### config.mk
export PLATFORM = ihp-sg13g2
export DESIGN_NAME = expr_eval
export DESIGN_NICKNAME = d
export VERILOG_FILES = /design/src/rtl/expr_pkg.sv /design/src/rtl/expr_eval_ascii_class.sv /design/src/rtl/expr_eval.sv
export SDC_FILE = /design/constraint.sdc
export NUM_CORES = 1
export LEC_CHECK = 0
export BUFFER_PORTS_ARGS = -buffer_cell sg13g2_buf_2
export CAP_MARGIN = 20
export CORE_AREA = 22 22 204 171
export CTS_CLUSTER_DIAMETER = 40
export DETAILED_ROUTE_END_ITERATION = 6
export DIE_AREA = 0 0 226 193
export GPL_ROUTABILITY_DRIVEN = 0
export SETUP_SLACK_MARGIN = 0.5
export SYNTH_ARGS = -nofsm -noshare
export SYNTH_HDL_FRONTEND = slang
export SYNTH_SLANG_ARGS = --single-unit
export TNS_END_PERCENT = 10
### constraint.sdc
create_clock -name clk -period 4.7 [get_ports clk]
set_input_delay 0.47 -clock clk [delete_from_list [all_inputs] [get_ports clk]]
set_output_delay 0.47 -clock clk [all_outputs]
set_load 0.005 [all_outputs]
### src/rtl/expr_pkg.sv
// Shared definitions for the expression recognizer (expr) and evaluator
// (expr_eval): parser state encoding, ASCII constants and operator encoding.
package expr_pkg;

   typedef enum logic [1:0] {
      S_START = 2'd0,
      S_NUM   = 2'd1,
      S_OP    = 2'd2,
      S_ERR   = 2'd3
   } state_t;

   typedef enum logic {
      OP_ADD = 1'b0,
      OP_MUL = 1'b1
   } op_t;

   localparam logic [7:0] CH_0    = 8'h30;
   localparam logic [7:0] CH_9    = 8'h39;
   localparam logic [7:0] CH_PLUS = 8'h2B;
   localparam logic [7:0] CH_MUL  = 8'h2A;

endpackage

### src/rtl/expr_eval_ascii_class.sv
// ascii_class: combinational character classifier shared by expr and
// expr_eval. Splits an ASCII byte into digit / '+' / '*' classes and the
// digit value.
module ascii_class
   import expr_pkg::*;
(
   input  logic [7:0] in,
   output logic       is_digit,
   output logic       is_plus,
   output logic       is_mul,
   output logic [3:0] digit
);

   // Classify the character; digit value is only meaningful when is_digit.
   always_comb begin
      is_digit = (in >= CH_0) && (in <= CH_9);
      is_plus  = (in == CH_PLUS);
      is_mul   = (in == CH_MUL);
      // '0'..'9' are 0x30..0x39, so subtracting 0x30 leaves the low nibble.
      digit    = in[3:0];
   end

endmodule

### src/rtl/expr_eval.sv
// expr_eval: single-digit '+'/'*' expression evaluator with precedence.
// Build option: define EXPR_EVAL_OVF_EN to enable the sticky overflow flag;
// without it ovf is constant 0 and no widened carry/product bits exist.
//
// state   | meaning
// --------+------------------------------------------------------------
// S_START | expecting the first digit (reset state)
// S_NUM   | just took a digit; prefix is a complete expression
// S_OP    | just took an operator; expecting a digit
// S_ERR   | syntax error seen; absorbing until clr
module expr_eval
   import expr_pkg::*;
#(
   parameter int WIDTH = 16
) (
   input  logic             clk,
   input  logic             clr,
   input  logic [7:0]       in,
   input  logic             in_valid,
   output logic [WIDTH-1:0] value,
   output logic             ok,
   output logic             err,
   output logic             ovf
);

   state_t           state;
   state_t           nxt_state;
   op_t              last_op;
   op_t              nxt_op;
   logic [WIDTH-1:0] sum;
   logic [WIDTH-1:0] term;
   logic [WIDTH-1:0] nxt_sum;
   logic [WIDTH-1:0] nxt_term;
   logic             load_value;
   logic             ovf_set;

   logic             is_digit;
   logic             is_plus;
   logic             is_mul;
   logic [3:0]       digit;
   logic [WIDTH-1:0] digit_w;

   logic [WIDTH-1:0] sum_add;
   logic [WIDTH-1:0] prod;
   logic [WIDTH-1:0] value_nxt;
   logic             sum_carry;
   logic             prod_carry;
   logic             value_carry;

   ascii_class u_class (
      .in       (in),
      .is_digit (is_digit),
      .is_plus  (is_plus),
      .is_mul   (is_mul),
      .digit    (digit)
   );

   assign digit_w = {{(WIDTH-4){1'b0}}, digit};

`ifdef EXPR_EVAL_OVF_EN
   logic [WIDTH:0]   sum_w;
   logic [WIDTH+3:0] prod_w;
   logic [WIDTH:0]   value_w;

   // Widened datapath so the lost carry/product bits can raise ovf.
   always_comb begin
      sum_w       = {1'b0, sum} + {1'b0, term};
      prod_w      = {4'b0000, term} * {{WIDTH{1'b0}}, digit};
      value_w     = {1'b0, nxt_sum} + {1'b0, nxt_term};
      sum_add     = sum_w[WIDTH-1:0];
      sum_carry   = sum_w[WIDTH];
      prod        = prod_w[WIDTH-1:0];
      prod_carry  = |prod_w[WIDTH+3:WIDTH];
      value_nxt   = value_w[WIDTH-1:0];
      value_carry = value_w[WIDTH];
   end
`else
   // Plain wrapping datapath; overflow is not tracked in this build.
   always_comb begin
      sum_add     = sum + term;
      prod        = term * digit_w;
      value_nxt   = nxt_sum + nxt_term;
      sum_carry   = 1'b0;
      prod_carry  = 1'b0;
      value_carry = 1'b0;
   end
`endif

   // Next-state and next-register decode for one accepted character.
   always_comb begin
      nxt_state  = state;
      nxt_sum    = sum;
      nxt_term   = term;
      nxt_op     = last_op;
      load_value = 1'b0;
      ovf_set    = 1'b0;
      case (state)
         S_START: begin
            if (is_digit) begin
               nxt_term   = digit_w;
               nxt_sum    = '0;
               nxt_state  = S_NUM;
               load_value = 1'b1;
            end else begin
               nxt_state = S_ERR;
            end
         end
         S_NUM: begin
            if (is_plus) begin
               nxt_sum   = sum_add;
               nxt_op    = OP_ADD;
               nxt_state = S_OP;
               ovf_set   = sum_carry;
            end else if (is_mul) begin
               nxt_op    = OP_MUL;
               nxt_state = S_OP;
            end else begin
               nxt_state = S_ERR;
            end
         end
         S_OP: begin
            if (is_digit) begin
               if (last_op == OP_MUL) begin
                  nxt_term = prod;
                  ovf_set  = prod_carry;
               end else begin
                  nxt_term = digit_w;
               end
               nxt_state  = S_NUM;
               load_value = 1'b1;
            end else begin
               nxt_state = S_ERR;
            end
         end
         default: nxt_state = S_ERR;
      endcase
      // The value update itself can carry out (sum + new term).
      if (load_value && value_carry) begin
         ovf_set = 1'b1;
      end
   end

   // Parser state, arithmetic registers and registered outputs.
   always_ff @(posedge clk) begin
      if (clr) begin
         state   <= S_START;
         sum     <= '0;
         term    <= '0;
         last_op <= OP_ADD;
         value   <= '0;
         ok      <= 1'b0;
         err     <= 1'b0;
         ovf     <= 1'b0;
      end else if (in_valid) begin
         state   <= nxt_state;
         sum     <= nxt_sum;
         term    <= nxt_term;
         last_op <= nxt_op;
         ok      <= (nxt_state == S_NUM);
         err     <= (nxt_state == S_ERR);
         if (load_value) begin
            value <= value_nxt;
         end
         if (ovf_set) begin
            ovf <= 1'b1;
         end
      end
   end

endmodule

### ihp-sg13g2_excerpts/config.mk
# From ihp-sg13g2/config.mk (excerpt)
# A value set with ?= is a default, which the design's own settings replace.
export DONT_USE_CELLS += \
sg13g2_lgcp_1 \
sg13g2_sighold \
sg13g2_slgcp_1 \
sg13g2_dfrbp_2
export IO_PLACER_V ?= Metal2
export IO_PLACER_H ?= Metal3
export MIN_ROUTING_LAYER    ?= Metal2
export MAX_ROUTING_LAYER    ?= Metal5
### ihp-sg13g2_excerpts/tech.lef
# From ihp-sg13g2/lef/sg13g2_tech.lef (excerpt)
LAYER Metal1
  TYPE ROUTING ;
  DIRECTION HORIZONTAL ;
  PITCH 0.42 ;
  WIDTH 0.16 ;
END Metal1
LAYER Metal2
  TYPE ROUTING ;
  DIRECTION VERTICAL ;
  PITCH 0.48 ;
  WIDTH 0.20 ;
END Metal2
LAYER Metal3
  TYPE ROUTING ;
  DIRECTION HORIZONTAL ;
  PITCH 0.42 ;
  WIDTH 0.20 ;
END Metal3
LAYER Metal4
  TYPE ROUTING ;
  DIRECTION VERTICAL ;
  PITCH 0.48 ;
  WIDTH 0.20 ;
END Metal4
LAYER Metal5
  TYPE ROUTING ;
  DIRECTION HORIZONTAL ;
  PITCH 0.42 ;
  WIDTH 0.20 ;
END Metal5
# From ihp-sg13g2/lef/sg13g2_stdcell.lef (excerpt)
SITE CoreSite
  CLASS CORE ;
  SIZE 0.48 BY 3.78 ;
END CoreSite
### ihp-sg13g2_excerpts/setRC.tcl
# From ihp-sg13g2/setRC.tcl (excerpt)
# kohm/um and pF/um, for estimates until the routed wires are extracted.
set_layer_rc -layer Metal2 -resistance 2.53519E-03 -capacitance 1.69121E-04
set_layer_rc -layer Metal3 -resistance 1.54329E-03 -capacitance 1.82832E-04
set_layer_rc -layer Metal4 -resistance 6.31424E-04 -capacitance 1.66454E-04
set_layer_rc -layer Metal5 -resistance 6.84051E-04 -capacitance 8.57431E-05
set_wire_rc -signal -resistance 2.07259E-03 -capacitance 1.73072E-04
set_wire_rc -clock -resistance 2.48603E-03 -capacitance 1.44812E-04
### ihp-sg13g2_excerpts/cells.lib
/* Parts of the Liberty data used for synthesis and timing (excerpt, values as in the source).
   Cells: for some kinds of gate, the type with the most total area after synthesis (run 1). It also
   covers part of the worst setup path after synthesis (run 1). Some of that path's arcs have their
   delay table, with only the index points near the path's slews and loads. Where several tables fit
   an arc's edges, the slowest sets its delay; tables that set no delay on this path are left out.
   Everything else is left out. */
/* ihp-sg13g2/lib/sg13g2_stdcell_typ_1p20V_25C.lib */
library (sg13g2_stdcell_typ_1p20V_25C) {
  delay_model : table_lookup;
  capacitive_load_unit (1,pf);
  leakage_power_unit : "1pW";
  time_unit : "1ns";
  voltage_unit : "1V";
  input_threshold_pct_fall : 50;
  input_threshold_pct_rise : 50;
  nom_temperature : 25;
  nom_voltage : 1.2;
  output_threshold_pct_fall : 50;
  output_threshold_pct_rise : 50;
  slew_lower_threshold_pct_fall : 20;
  slew_lower_threshold_pct_rise : 20;
  slew_upper_threshold_pct_fall : 80;
  slew_upper_threshold_pct_rise : 80;
  operating_conditions (sg13g2_stdcell_typ_1p20V_25C) {
    process : 1;
    temperature : 25;
    voltage : 1.2;
  }
  lu_table_template (TIMING_DELAY_7x7ds1) {
    variable_1 : input_net_transition;
    variable_2 : total_output_net_capacitance;
  }
  cell (sg13g2_a221oi_1) {
    area : 14.5152;
    pin (Y) {
      direction : "output";
      function : "!((A1*A2)+(B1*B2)+C1)";
      timing () {
        related_pin : "B1";
        timing_sense : negative_unate;
        timing_type : combinational;
        when : "(A1 * !A2 * B2 * !C1)";
        cell_rise (TIMING_DELAY_7x7ds1) {
          index_1 ("0.0186, 0.0966, 0.174");
          index_2 ("0.001, 0.0234");
          values ( \
            "0.0954356, 0.296232", \
            "0.122105, 0.32595", \
            "0.141586, 0.351917" \
          );
        }
      }
    }
    pin (A1) {
      direction : "input";
      capacitance : 0.00296655;
      rise_capacitance : 0.00294125;
      fall_capacitance : 0.00299185;
    }
    pin (A2) {
      direction : "input";
      capacitance : 0.00300247;
      rise_capacitance : 0.00305076;
      fall_capacitance : 0.00295419;
    }
    pin (B1) {
      direction : "input";
      capacitance : 0.00292453;
      rise_capacitance : 0.00291621;
      fall_capacitance : 0.00293285;
    }
    pin (B2) {
      direction : "input";
      capacitance : 0.00302059;
      rise_capacitance : 0.00308525;
      fall_capacitance : 0.00295594;
    }
    pin (C1) {
      direction : "input";
      capacitance : 0.0028559;
      rise_capacitance : 0.00293337;
      fall_capacitance : 0.00277843;
    }
  }
  cell (sg13g2_buf_16) {
    area : 45.36;
    pin (X) {
      direction : "output";
      function : "A";
      timing () {
        related_pin : "A";
        timing_sense : positive_unate;
        timing_type : combinational;
        cell_rise (TIMING_DELAY_7x7ds1) {
          index_1 ("0.0186, 0.0966");
          index_2 ("0.001, 0.3744");
          values ( \
            "0.0559696, 0.129942", \
            "0.09361, 0.168776" \
          );
        }
      }
    }
    pin (A) {
      direction : "input";
      capacitance : 0.0170499;
      rise_capacitance : 0.0173358;
      fall_capacitance : 0.016764;
    }
  }
  cell (sg13g2_dfrbpq_1) {
    area : 48.9888;
    cell_leakage_power : 510.516;
    pin (Q) {
      direction : "output";
      function : "IQ";
    }
    pin (CLK) {
      direction : "input";
      capacitance : 0.00276968;
      rise_capacitance : 0.00296935;
      fall_capacitance : 0.00253673;
    }
    pin (D) {
      direction : "input";
      capacitance : 0.00141962;
      rise_capacitance : 0.00140953;
      fall_capacitance : 0.00142972;
    }
    pin (RESET_B) {
      direction : "input";
      capacitance : 0.00508666;
      rise_capacitance : 0.00509659;
      fall_capacitance : 0.00507838;
    }
    ff (IQ,IQN) {
      clear : "RESET_B'";
      clocked_on : "CLK";
      next_state : "D";
    }
  }
  cell (sg13g2_nand2_1) {
    area : 7.2576;
    cell_leakage_power : 81.2456;
    pin (Y) {
      direction : "output";
      function : "!(A*B)";
    }
    pin (A) {
      direction : "input";
      capacitance : 0.00288593;
      rise_capacitance : 0.00292764;
      fall_capacitance : 0.00284422;
    }
    pin (B) {
      direction : "input";
      capacitance : 0.00297812;
      rise_capacitance : 0.00309603;
      fall_capacitance : 0.0028602;
    }
  }
  cell (sg13g2_nand3_1) {
    area : 9.072;
    pin (Y) {
      direction : "output";
      function : "!(A*B*C)";
      timing () {
        related_pin : "B";
        timing_sense : negative_unate;
        timing_type : combinational;
        cell_rise (TIMING_DELAY_7x7ds1) {
          index_1 ("0.0186, 0.0966, 0.174");
          index_2 ("0.001, 0.0234");
          values ( \
            "0.0295372, 0.0930953", \
            "0.057047, 0.136423", \
            "0.0721303, 0.171405" \
          );
        }
      }
    }
    pin (A) {
      direction : "input";
      capacitance : 0.00287977;
      rise_capacitance : 0.00291574;
      fall_capacitance : 0.0028438;
    }
    pin (B) {
      direction : "input";
      capacitance : 0.00300949;
      rise_capacitance : 0.00311491;
      fall_capacitance : 0.00290407;
    }
    pin (C) {
      direction : "input";
      capacitance : 0.00297917;
      rise_capacitance : 0.00310025;
      fall_capacitance : 0.00285809;
    }
  }
  cell (sg13g2_nor3_1) {
    area : 9.072;
    pin (Y) {
      direction : "output";
      function : "!(A+B+C)";
      timing () {
        related_pin : "A";
        timing_sense : negative_unate;
        timing_type : combinational;
        cell_fall (TIMING_DELAY_7x7ds1) {
          index_1 ("0.0966, 0.174");
          index_2 ("0.001, 0.0234");
          values ( \
            "0.0590057, 0.125673", \
            "0.0774816, 0.161785" \
          );
        }
      }
    }
    pin (A) {
      direction : "input";
      capacitance : 0.00301098;
      rise_capacitance : 0.00297013;
      fall_capacitance : 0.00305182;
    }
    pin (B) {
      direction : "input";
      capacitance : 0.00302226;
      rise_capacitance : 0.00301265;
      fall_capacitance : 0.00303188;
    }
    pin (C) {
      direction : "input";
      capacitance : 0.00289876;
      rise_capacitance : 0.00297618;
      fall_capacitance : 0.00282134;
    }
  }
  cell (sg13g2_or3_1) {
    area : 12.7008;
    pin (X) {
      direction : "output";
      function : "(A+B+C)";
      timing () {
        related_pin : "C";
        timing_sense : positive_unate;
        timing_type : combinational;
        cell_fall (TIMING_DELAY_7x7ds1) {
          index_1 ("0.0186, 0.0966");
          index_2 ("0.001, 0.0234");
          values ( \
            "0.11264, 0.18736", \
            "0.141305, 0.216676" \
          );
        }
      }
    }
    pin (A) {
      direction : "input";
      capacitance : 0.00259423;
      rise_capacitance : 0.00260481;
      fall_capacitance : 0.00258366;
    }
    pin (B) {
      direction : "input";
      capacitance : 0.00252763;
      rise_capacitance : 0.00256438;
      fall_capacitance : 0.00249088;
    }
    pin (C) {
      direction : "input";
      capacitance : 0.00240308;
      rise_capacitance : 0.00249939;
      fall_capacitance : 0.00230678;
    }
  }
  cell (sg13g2_xnor2_1) {
    area : 14.5152;
    cell_leakage_power : 194.767;
    pin (Y) {
      direction : "output";
      function : "!(A^B)";
    }
    pin (A) {
      direction : "input";
      capacitance : 0.00562179;
      rise_capacitance : 0.00565498;
      fall_capacitance : 0.0055886;
    }
    pin (B) {
      direction : "input";
      capacitance : 0.00508831;
      rise_capacitance : 0.00510961;
      fall_capacitance : 0.00506701;
    }
  }
  cell (sg13g2_xor2_1) {
    area : 14.5152;
    pin (X) {
      direction : "output";
      function : "(A^B)";
      timing () {
        related_pin : "B";
        timing_sense : positive_unate;
        timing_type : combinational;
        when : "!A";
        cell_rise (TIMING_DELAY_7x7ds1) {
          index_1 ("0.0186, 0.0966, 0.174");
          index_2 ("0.0234, 0.039");
          values ( \
            "0.203347, 0.292217", \
            "0.236836, 0.326459", \
            "0.258204, 0.347816" \
          );
        }
      }
    }
    pin (A) {
      direction : "input";
      capacitance : 0.00574527;
      rise_capacitance : 0.00581365;
      fall_capacitance : 0.00567688;
    }
    pin (B) {
      direction : "input";
      capacitance : 0.00513561;
      rise_capacitance : 0.00521677;
      fall_capacitance : 0.00505445;
    }
  }
}
## The excerpt's cells in the synthesized netlist (run 1)

Instances and area:

| library cell | number | total area (um^2) |
|---|---|---|
| dfrbpq_1 | 53 | 2596.4 |
| xnor2_1 | 79 | 1146.7 |
| nand2_1 | 137 | 994.3 |
| xor2_1 | 28 | 406.4 |
| nor3_1 | 41 | 372.0 |
| a221oi_1 | 23 | 333.8 |
| nand3_1 | 28 | 254.0 |
| or3_1 | 6 | 76.2 |
| buf_16 | 1 | 45.4 |
| other types (26) | 604 | 5493.2 |
| all cells | 1000 | 11718.5 |

## Cell delays on the worst setup path before layout (run 1)

OpenSTA, ideal clock, no wires.

- Kind: input -> register
- Arrival at the input port: 0.4700 ns

Arc by arc:

| library cell | timing arc | edges | input transition (ns) | output load (pF) | arc delay (ns) | output arrival (ns) |
|---|---|---|---|---|---|---|
| buf_8 | A->X | rise->rise | 0.0000 | 0.0263 | 0.0567 | 0.5267 |
| buf_16 | A->X | rise->rise | 0.0257 | 0.0304 | 0.0652 | 0.5919 |
| nand4_1 | D->Y | rise->fall | 0.0219 | 0.0031 | 0.1009 | 0.6928 |
| o21ai_1 | B1->Y | fall->rise | 0.0784 | 0.0118 | 0.0889 | 0.7818 |
| xor2_1 | A->X | rise->rise | 0.1530 | 0.0052 | 0.1518 | 0.9336 |
| xor2_1 | B->X | rise->rise | 0.0816 | 0.0260 | 0.2452 | 1.1788 |
| o21ai_1 | A1->Y | rise->fall | 0.2428 | 0.0058 | 0.1271 | 1.3059 |
| nand3_1 | B->Y | fall->rise | 0.0797 | 0.0087 | 0.0772 | 1.3831 |
| buf_8 | A->X | rise->rise | 0.0656 | 0.0140 | 0.0838 | 1.4669 |
| and2_1 | A->X | rise->rise | 0.0228 | 0.0030 | 0.0743 | 1.5412 |
| a221oi_1 | A2->Y | rise->fall | 0.0282 | 0.0036 | 0.0707 | 1.6119 |
| buf_4 | A->X | fall->fall | 0.0827 | 0.0162 | 0.1038 | 1.7158 |
| o21ai_1 | A1->Y | fall->rise | 0.0295 | 0.0088 | 0.1255 | 1.8413 |
| nand4_1 | C->Y | rise->fall | 0.1258 | 0.0117 | 0.2004 | 2.0417 |
| a221oi_1 | B1->Y | fall->rise | 0.1700 | 0.0060 | 0.1873 | 2.2290 |
| nor3_1 | A->Y | rise->fall | 0.1517 | 0.0055 | 0.0879 | 2.3169 |
| or3_1 | C->X | fall->fall | 0.0575 | 0.0061 | 0.1440 | 2.4609 |
| a21oi_1 | A1->Y | fall->rise | 0.0437 | 0.0051 | 0.0798 | 2.5406 |
| xnor2_1 | B->Y | rise->fall | 0.0840 | 0.0108 | 0.1088 | 2.6494 |
| or4_1 | B->X | fall->fall | 0.0840 | 0.0029 | 0.2111 | 2.8605 |
| a221oi_1 | B1->Y | fall->rise | 0.0421 | 0.0014 | 0.1072 | 2.9677 |

- Arrival: 2.9677 ns
- Required time: 4.5616 ns
- Setup slack: 1.5939 ns

==> results of run 1 <==
metal layers:
metal	global-route usage (%)	vias up	wire, um
Metal5	0	-	7
Metal4	0.03109	2	1276
Metal3	12.31	216	10980
Metal2	18.47	2996	12170
Metal1	-	3493	-
power by group:
| part | total [mW] | switching (mW) | internal, mW |
|---|---|---|---|
| Clock | 0.268 | 0.124 | 0.143 |
| Combinational | 0.0950 | 0.0628 | 0.0320 |
| Sequential | 0.629 | 0.00834 | 0.620 |
cell families after synthesis:
family                    Yosys count  share of synthesized area, %
buffers and inverters             129                         8.686
DFF                                53                         22.16
muxes                               9                         1.393
other                               2                        0.1239
and+or+nand+nor                   461                         33.57
xor gates and xnor gates          107                         13.25
AOI/OAI and AO/OA                 239                         20.82
how the worst min path moves through the flow:
stage              start  slack, ps  cells after the start   endpoint
4_1_cts        value[10]        290                      2  value[10]
5_1_grt        value[10]        300                      2  value[10]
3_5_place_dp   value[10]        280                      2  value[10]
6_report       value[14]        290                      2  value[14]
2_1_floorplan   value[2]        270                      2   value[2]
3_3_place_gp   value[10]        280                      2  value[10]
worst max-delay path: cells and delay by family:
family | cells | cell delay [ps]
buffers and inverters | 5 | 770
XOR/XNOR | 5 | 670
AO/OA/AOI/OAI | 7 | 1340
AND/OR/NAND/NOR | 5 | 650
cells in the mapped netlist (4+ instances only):
| library cell | count |
|---|---|
| nand2_1 | 137 |
| nand3_1 | 28 |
| nor2b_1 | 14 |
| inv_1 | 40 |
| a21o_1 | 26 |
| or2_1 | 17 |
| and3_1 | 12 |
| nor3_1 | 41 |
| nand3b_1 | 6 |
| xnor2_1 | 79 |
| nand4_1 | 23 |
| nor2_1 | 112 |
| o21ai_1 | 95 |
| nand2b_1 | 14 |
| mux2_1 | 9 |
| a21oi_1 | 72 |
| a22oi_1 | 20 |
| and2_1 | 31 |
| buf_1 | 65 |
| buf_2 | 16 |
| buf_8 | 4 |
| or3_1 | 6 |
| dfrbpq_1 | 53 |
| xor2_1 | 28 |
| a221oi_1 | 23 |
| and4_1 | 6 |
| nor4_1 | 9 |
area by class of cell:
class                   instances  area, um2
fillers                      1729      14610
repair buffers                 87      682.2
multi-input cells             816       8090
tie cells                      54      391.9
flip-flops and latches         53       2596
inverters                      40      217.7
clock inverters                 3      16.33
clock buffers                   9      212.3
flip-flops by register name, summed over array words and instances (netlist names):
register,flops
ok,1
last_op,1
value,16
err,1
sum,16
state,2
term,16
per-stage QoR:
step / std cells / util (%)
2_1_floorplan: 1052 / -
3_3_place_gp: 1050 / 44.67
3_5_place_dp: 1050 / 44.67
4_1_cts: 1062 / 45.52
5_1_grt: 1062 / 45.52
6_report: 1062 / 45.52
==> flow_summary.ini, run 1 <==
[detailed_routing]
vias = 6707
dr.pass1.iters = 5
routed_wl_mm = 24.43
drt_iter0_drc = 383
ant_nets = 0
wl_per_cell_um = 23.00
viasPerCell = 6.315
drc_errors = 0

[setup_path]
path_max_fanout = 8
cp-endpoint = value[14]
r2r_end = value[14]
cp.required_ps = 4750
cp_slowest_cell = a221oi_1
crit_path_end_kind = register
r2r_slack_ps = 1180
reg2reg_depth = 19
path_cells = buf_2 -> buf_1 -> buf_1 -> buf_1 -> buf_1 -> nand2_1 -> xnor2_1 -> xnor2_1 -> xnor2_1 -> nand3_1 -> a21o_1 -> or2_1 -> a221oi_1 -> nor2_1 -> a21oi_1 -> xnor2_1 -> a221oi_1 -> nor2_1 -> a221oi_1 -> a21oi_2 -> xnor2_1 -> o21ai_1
critical_path_arrival_ps = 3890
slowest_delay_ps = 320
critPathKind = primary input to register
regToRegStartpoint = term[2]
critical-path-top-cell-by-count = xnor2_1
startpoint = in[2]
startpoint_type = primary input

[min_path]
holdCritPathClass = register to register

[die]
fp.dieH_um = 193
die_w_um = 226
core_region_area_um2 = 26820
dieArea_um2 = 43620
fp-row-count = 39
io_pins = 30
tap_cells = 0
start_util_pct = 43.70

[cts]
cts_tree = done
root_buffer = buf_8
clkTransAtPathRegs_ps = 30
postCtsHoldBufs = 0
htree_levels = 3
cts_setup_buffers = 0
ctsResizeCount = 0
insertion_delay_ps = 190
cts_sinks = 53
cts_buffer_depth = 2
numCtsBuffers = 9

[sta]
timing.hold.ws_ps = 285.6
clock_skew_ps = 9.111
period_share_pct = 81.66
drv_fanout = 0
setup_ws_ps = 862.1
period_minus_slack_ps = 3838
setup_viol = 0
tns_ps = 0
rsz0062_at_grt = no
tightest_slew_ps = 449.0
max_clock_freq_ghz = 0.2606
slew-limit-headroom_pct = 82.09
drv_slew = 0
finalHoldViolCount = 0

[grt]
grt_pass1_wl_mm = 38.88
overflow = 0
grt_max_degree = 9
antenna_found_initial = 0
grt_use_total_pct = 7.521
grt_pass1_vias = 6395

[synth]
ys_seq_area_share_pct = 22.16
syn_avg_cell_area_um2 = 11.72
synth_seq_cells = 53
synth.area.top_cells = dfrbpq_1 22%, xnor2_1 9.8%, nand2_1 8.5%
yosysWarningCount = 1
syn_area_um2 = 11720
synth.distinct_cells = 35
synth_ff_type = dfrbpq_1
synth_top_area_share_pct = 22.16
syn_inst = 1000
synth.largest_area_cell = dfrbpq_1

[pwr]
p_leak_nw = 940.2
powerDensity_nw_per_um2 = 81.21
finalPower_mw = 0.9913
peakVddDrop_mv = 1.335

[cells_and_area]
final_cell_mix = 137 x nand2_1, 112 x nor2_1, 95 x o21ai_1, 79 x xnor2_1, 72 x a21oi_1
drive_above_1_share_pct = 3.955
num_antenna_cells = 0
fin_area_um2 = 12210
nets = 1072
final_common_cell = nand2_1
area_delta_synth_final_pct = 4.165

[job]
cap_violations = 0

[placement]
hpwlAfterDp_mm = 19.97
post-place-ws_ps = 748.4
io_buffers = 28
postPlaceCellArea_um2 = 11980

[status]
status = complete, no violations
No activity file was read; power rests on OpenSTA's default activity.
==> run 2: changes to the inputs <==
ABC_AREA = 1   (was not set)
CORE_AREA = 22 22 190 159   (was 22 22 204 171)
DIE_AREA = 0 0 212 181   (was 0 0 226 193)
clock period = 3.37 ns   (was 4.7 ns; I/O delays follow)
==> run 2 against run 1 <==
  * Via count down 18%
  * Clock-buffer cell count unchanged
  * Register-to-register slack worse by 760 ps
  * Design area down 9.8%
  * Routed wire length down 20%
  * Highest routed layer unchanged
==> flow_summary.ini, run 2 <==
[die]
io_pins = 30
fp-row-count = 36
die_w_um = 212
start_util_pct = 43.59
fp.dieH_um = 181
dieArea_um2 = 38370
tap_cells = 0
core_region_area_um2 = 22800

[sta]
drv_slew = 0
tns_ps = 0
clock_skew_ps = 2.537
drv_fanout = 0
max_clock_freq_ghz = 0.3375
period_share_pct = 87.93
timing.hold.ws_ps = 296.1
rsz0062_at_grt = yes
setup_viol = 0
finalHoldViolCount = 0
tightest_slew_ps = 386.5
slew-limit-headroom_pct = 84.59
period_minus_slack_ps = 2963

[synth]
synth_seq_cells = 53
ys_seq_area_share_pct = 26.13
synth_top_area_share_pct = 26.13
synth.area.top_cells = dfrbpq_1 26%, nand2_1 14%, a21oi_1 7.5%
yosysWarningCount = 1
syn_area_um2 = 9937
syn_inst = 886
synth.most_common_cell = nand2_1
synth.largest_area_cell = dfrbpq_1
syn_avg_cell_area_um2 = 11.22
synth.distinct_cells = 34
synth_common_cells = 185 x nand2_1, 106 x inv_1, 82 x a21oi_1
synth_ff_type = dfrbpq_1

[grt]
grt_max_degree = 9
antenna_found_initial = 0
overflow = 0
grt_use_total_pct = 6.782
grt_pass1_wl_mm = 31.15
grt_pass1_vias = 5536

[cells_and_area]
final_cell_mix = 181 x nand2_1, 109 x inv_1, 78 x a21oi_1, 77 x nor2_1, 72 x buf_1
nets = 1025
top_regs = sum x16, term x16, value x16
drive_above_1_share_pct = 11.43
area_delta_synth_final_pct = 10.81
num_antenna_cells = 0
final_common_cell = nand2_1

[setup_path]
startpoint = in[1]
reg2reg_depth = 34
critical_path_arrival_ps = 3010
crit_family = buffers and inverters
r2r_slack_ps = 420
startpoint_type = primary input
critical-path-top-cell-by-count = buf_1
worst-path-stages = 33
crit_path_end_kind = register
crit_buf_inv = 17
cp-endpoint = term[9]
cp_slowest_cell = xor2_1
cp.required_ps = 3420
path_max_fanout = 6
slowest_delay_ps = 180
r2r_end = term[9]
regToRegStartpoint = term[0]
critPathKind = primary input to register

[cts]
htree_levels = 3
cts_tree = done
root_buffer = buf_8
postCtsHoldBufs = 0
clkTransAtPathRegs_ps = 30
insertion_delay_ps = 170
numCtsBuffers = 9
cts_buffer_depth = 2
cts_sinks = 53

[detailed_routing]
ant_nets = 0
wl_metal3_mm = 10.08
drc_errors = 0
routed_wl_mm = 19.65
viasPerCell = 5.446
wl_metal4_um = 513
wl_per_cell_um = 19.36
dr.pass1.iters = 4
drt-metal2-wl_mm = 9.038
vias = 5528
drt_iter0_drc = 189

[pwr]
peakVddDrop_mv = 5.761
powerDensity_nw_per_um2 = 126.8
p_leak_nw = 768.8

[status]
status = complete, no violations

[placement]
hpwlAfterDp_mm = 15.76
io_buffers = 28

[min_path]
holdCritPathClass = register to register

[job]
cap_violations = 0
## run 2: changes by cell type in the layout (fill, tap and decap cells not counted), moves of 19 or more
| cell | previous run | this run |
|---|---|---|
| a21o_1 | 26 | 4 |
| a221oi_1 | 23 | 1 |
| and2_1 | 31 | 5 |
| inv_1 | 43 | 109 |
| nand2_1 | 137 | 181 |
| nand2_2 | 0 | 37 |
| nand3_1 | 28 | 58 |
| nand4_1 | 23 | 4 |
| nor2_1 | 112 | 77 |
| nor3_1 | 41 | 6 |
| o21ai_1 | 95 | 58 |
| xnor2_1 | 79 | 41 |
## run 2: how the worst min path moves through the flow
stage | start | to | slack (ps) | cells after the start
6_report | value[13] | value[13] | 300 | 2
5_1_grt | value[7] | value[7] | 310 | 2
4_1_cts | value[7] | value[7] | 300 | 2
3_5_place_dp | value[13] | value[13] | 280 | 2
3_3_place_gp | value[11] | value[11] | 290 | 2
2_1_floorplan | value[13] | value[13] | 280 | 2
## run 2: per-layer routing
layer	global-route usage (%)	vias up	share of wire (%)
Metal1	-	3032	-
Metal2	14.24	2416	46
Metal4	0	4	2.6
Metal3	12.92	76	51
Metal5	0	-	0.087
## run 2: kinds of logic after synthesis
group           after synthesis  share of synthesized area, %
simple gates                445                         37.25
other cells                   2                        0.1461
buf+inv                     152                         10.55
xor+xnor                     69                         10.08
flops                        53                         26.13
compound gates              165                         15.84
## run 2: what timing repair did
action / in CTS / in global routing
gates resized for setup: 5 / 12
setup endpoints to repair: 3 / 8
pin swaps: 7 / 17
gates cloned: 0 / 0
setup buffers: 25 / 19
## run 2: cell type report
| cell class | count | area, um2 |
|---|---|---|
| Fill cell | 1465 | 11780 |
| Timing Repair Buffer | 105 | 847.3 |
| Multi-Input combinational cell | 679 | 6318 |
| Clock buffer | 9 | 212.3 |
| Clock inverter | 3 | 16.33 |
| Tie cell | 54 | 391.9 |
| Inverter | 112 | 624.2 |
| Sequential cell | 53 | 2602 |
## run 2: worst min-delay path, cell delays in order (launching register included)
cell,delay [ps]
dfrbpq_1,180
nand2_1,40
o21ai_1,40
## run 2: where the power goes
part           internal, mW  switching, mW
clock                 0.200          0.161
combinational        0.0531         0.0967
sequential            0.872         0.0130
total                  1.12          0.271
## run 2: through the flow
stage,utilization (%),total power [mW],instances,worst slack [ps],area (um2)
finish,48.30,1.396,1015,406.8,11010
global route,48.30,1.449,1015,173.1,11010
CTS,47.45,1.398,996,468.5,10820
detailed placement,45.55,1.030,959,248.3,10380
global placement,45.55,1.030,959,249.8,10380
floorplan,-,1.002,938,706.2,10310
==> run 3: changes to the inputs <==
clock period = 3.1 ns   (was 3.37 ns; I/O delays follow)
==> run 3 against run 2 <==
  * Largest power group unchanged
  * Flip-flop and latch count is the same
  * Routed wire length up 2.4%
  * Critical path depth is the same
  * Non-clock buffer count up 56
  * Sequential power up 8.6%
==> flow_summary.ini, run 3 (synthesis results as in run 2) <==
[status]
status = complete, no violations

[detailed_routing]
wl_per_cell_um = 18.79
vias = 5650
drt_iter0_drc = 213
drc_errors = 0
dr.pass1.iters = 4
ant_nets = 0
routed_wl_mm = 20.12
viasPerCell = 5.275

[cts]
postCtsHoldBufs = 0
cts_buffer_depth = 2
numCtsBuffers = 9
htree_levels = 3
cts_sinks = 53
insertion_delay_ps = 180
clkTransAtPathRegs_ps = 30
cts_tree = done
root_buffer = buf_8

[sta]
slew-limit-headroom_pct = 82.74
clock_skew_ps = 2.511
rsz0062_at_grt = yes
finalHoldViolCount = 0
setup_viol = 0
max_clock_freq_ghz = 0.3437
period_minus_slack_ps = 2910
drv_fanout = 0
drv_slew = 0
period_share_pct = 93.86
tightest_slew_ps = 432.9

[pwr]
finalPower_mw = 1.524
peakVddDrop_mv = 2.960
powerDensity_nw_per_um2 = 132.2
p_leak_nw = 736.3

[die]
fp-row-count = 36
die_w_um = 212
start_util_pct = 43.59
core_region_area_um2 = 22800
fp.dieH_um = 181
dieArea_um2 = 38370
io_pins = 30
tap_cells = 0

[grt]
overflow = 0
antenna_found_initial = 0
grt_pass1_vias = 5650
grt_use_total_pct = 7.053
grt_max_degree = 9
grt_pass1_wl_mm = 32.25

[cells_and_area]
num_antenna_cells = 0
drive_above_1_share_pct = 13.54
nets = 1081
stdcell_count = 1071
top_regs = sum x16, term x16, value x16
final_common_cell = nand2_1
area_delta_synth_final_pct = 16.03
final_cell_mix = 169 x nand2_1, 120 x buf_1, 108 x inv_1, 75 x nor2_1, 75 x a21oi_1
multi_input_area_um2 = 6399
regArea_um2 = 2604
num-fill-cells = 1460

[setup_path]
reg2reg_depth = 32
startpoint_type = primary input
regToRegStartpoint = term[0]
cp_slowest_cell = and2_2
critPathKind = primary input to register
r2r_end = value[4]
slowest_delay_ps = 130
path_max_fanout = 6
critical_path_arrival_ps = 2960
r2r_slack_ps = 200
crit_buf_inv = 19
crit_family = buffers and inverters
critical-path-top-cell-by-count = buf_1
crit_path_end_kind = register
cp.required_ps = 3150

[placement]
io_buffers = 28
placed_cells = 968
hpwlAfterDp_mm = 15.72

[min_path]
whs_path_depth = 2
hp-start = value[13]
min_to = value[13]
holdCritPathClass = register to register

[job]
cap_violations = 0
run 3: cell count changes in the layout (fill, tap and decap cells not counted), moves of 3 or more:
cell,delta
nand2_1,-12
a21oi_2,+3
buf_2,+4
buf_4,+5
a21oi_1,-3
nand2_2,+12
buf_1,+48
run 3: final cells by class:
cell class | instances | share of cell area (%)
tie cells | 54 | 3.399
flip-flops and latches | 53 | 22.58
clock buffers | 9 | 1.841
multi-input cells | 679 | 55.50
inverters | 112 | 5.429
clock inverters | 3 | 0.1416
repair buffers | 161 | 11.11
run 3: stage by stage:
| stage | TNS [ps] | setup WS (ps) | hold WS (ps) | util (%) | area, um2 |
|---|---|---|---|---|---|
| global route | -42.47 | -38.07 | 310.6 | 50.58 | 11530 |
| finish | 0 | 190.5 | 300.5 | 50.58 | 11530 |
| CTS | 0 | 369.8 | 302.1 | 49.37 | 11250 |
| global placement | 0 | 62.60 | 291.4 | 45.85 | 10450 |
| floorplan | 0 | 463.2 | 275.4 | - | 10310 |
| detailed placement | 0 | 54.93 | 284.0 | 45.85 | 10450 |
run 3: worst reg2reg max path, delay by kind of cell (launching register included):
| family | cells | stage delay (ps) |
|---|---|---|
| AO/OA/AOI/OAI | 4 | 380 |
| XOR/XNOR | 4 | 450 |
| buffers and inverters | 18 | 1180 |
| flip-flops | 1 | 220 |
| AND/OR/NAND/NOR | 6 | 550 |
run 3: metal layers:
layer	GRT usage, %	up-vias	wire length [um]
Metal1	-	3150	-
Metal2	15.49	2432	9617
Metal3	12.91	66	10200
Metal4	0	2	298
Metal5	0	-	3
run 3: worst max path at each step:
stage	start	to	slack, ps	depth (start not counted)
final	in[2]	value[4]	190	33
after detailed placement	in[1]	value[14]	50	27
after CTS	term[1]	value[4]	370	32
after global routing	term[0]	value[15]	-40	36
after global placement	in[2]	value[15]	60	26
after floorplan	in[2]	value[15]	460	32
run 3: repair_timing:
item / in CTS / in global routing
setup buffers: 64 / 27
endpoints found under the setup margin: 7 / 15
pin swaps: 23 / 35
gates resized for setup: 22 / 20
run 3: report_power, final:
part	switching, mW	internal (mW)	total [mW]
sequential	0.0127	0.948	0.961
combinational	0.111	0.0640	0.175
clock	0.171	0.217	0.389
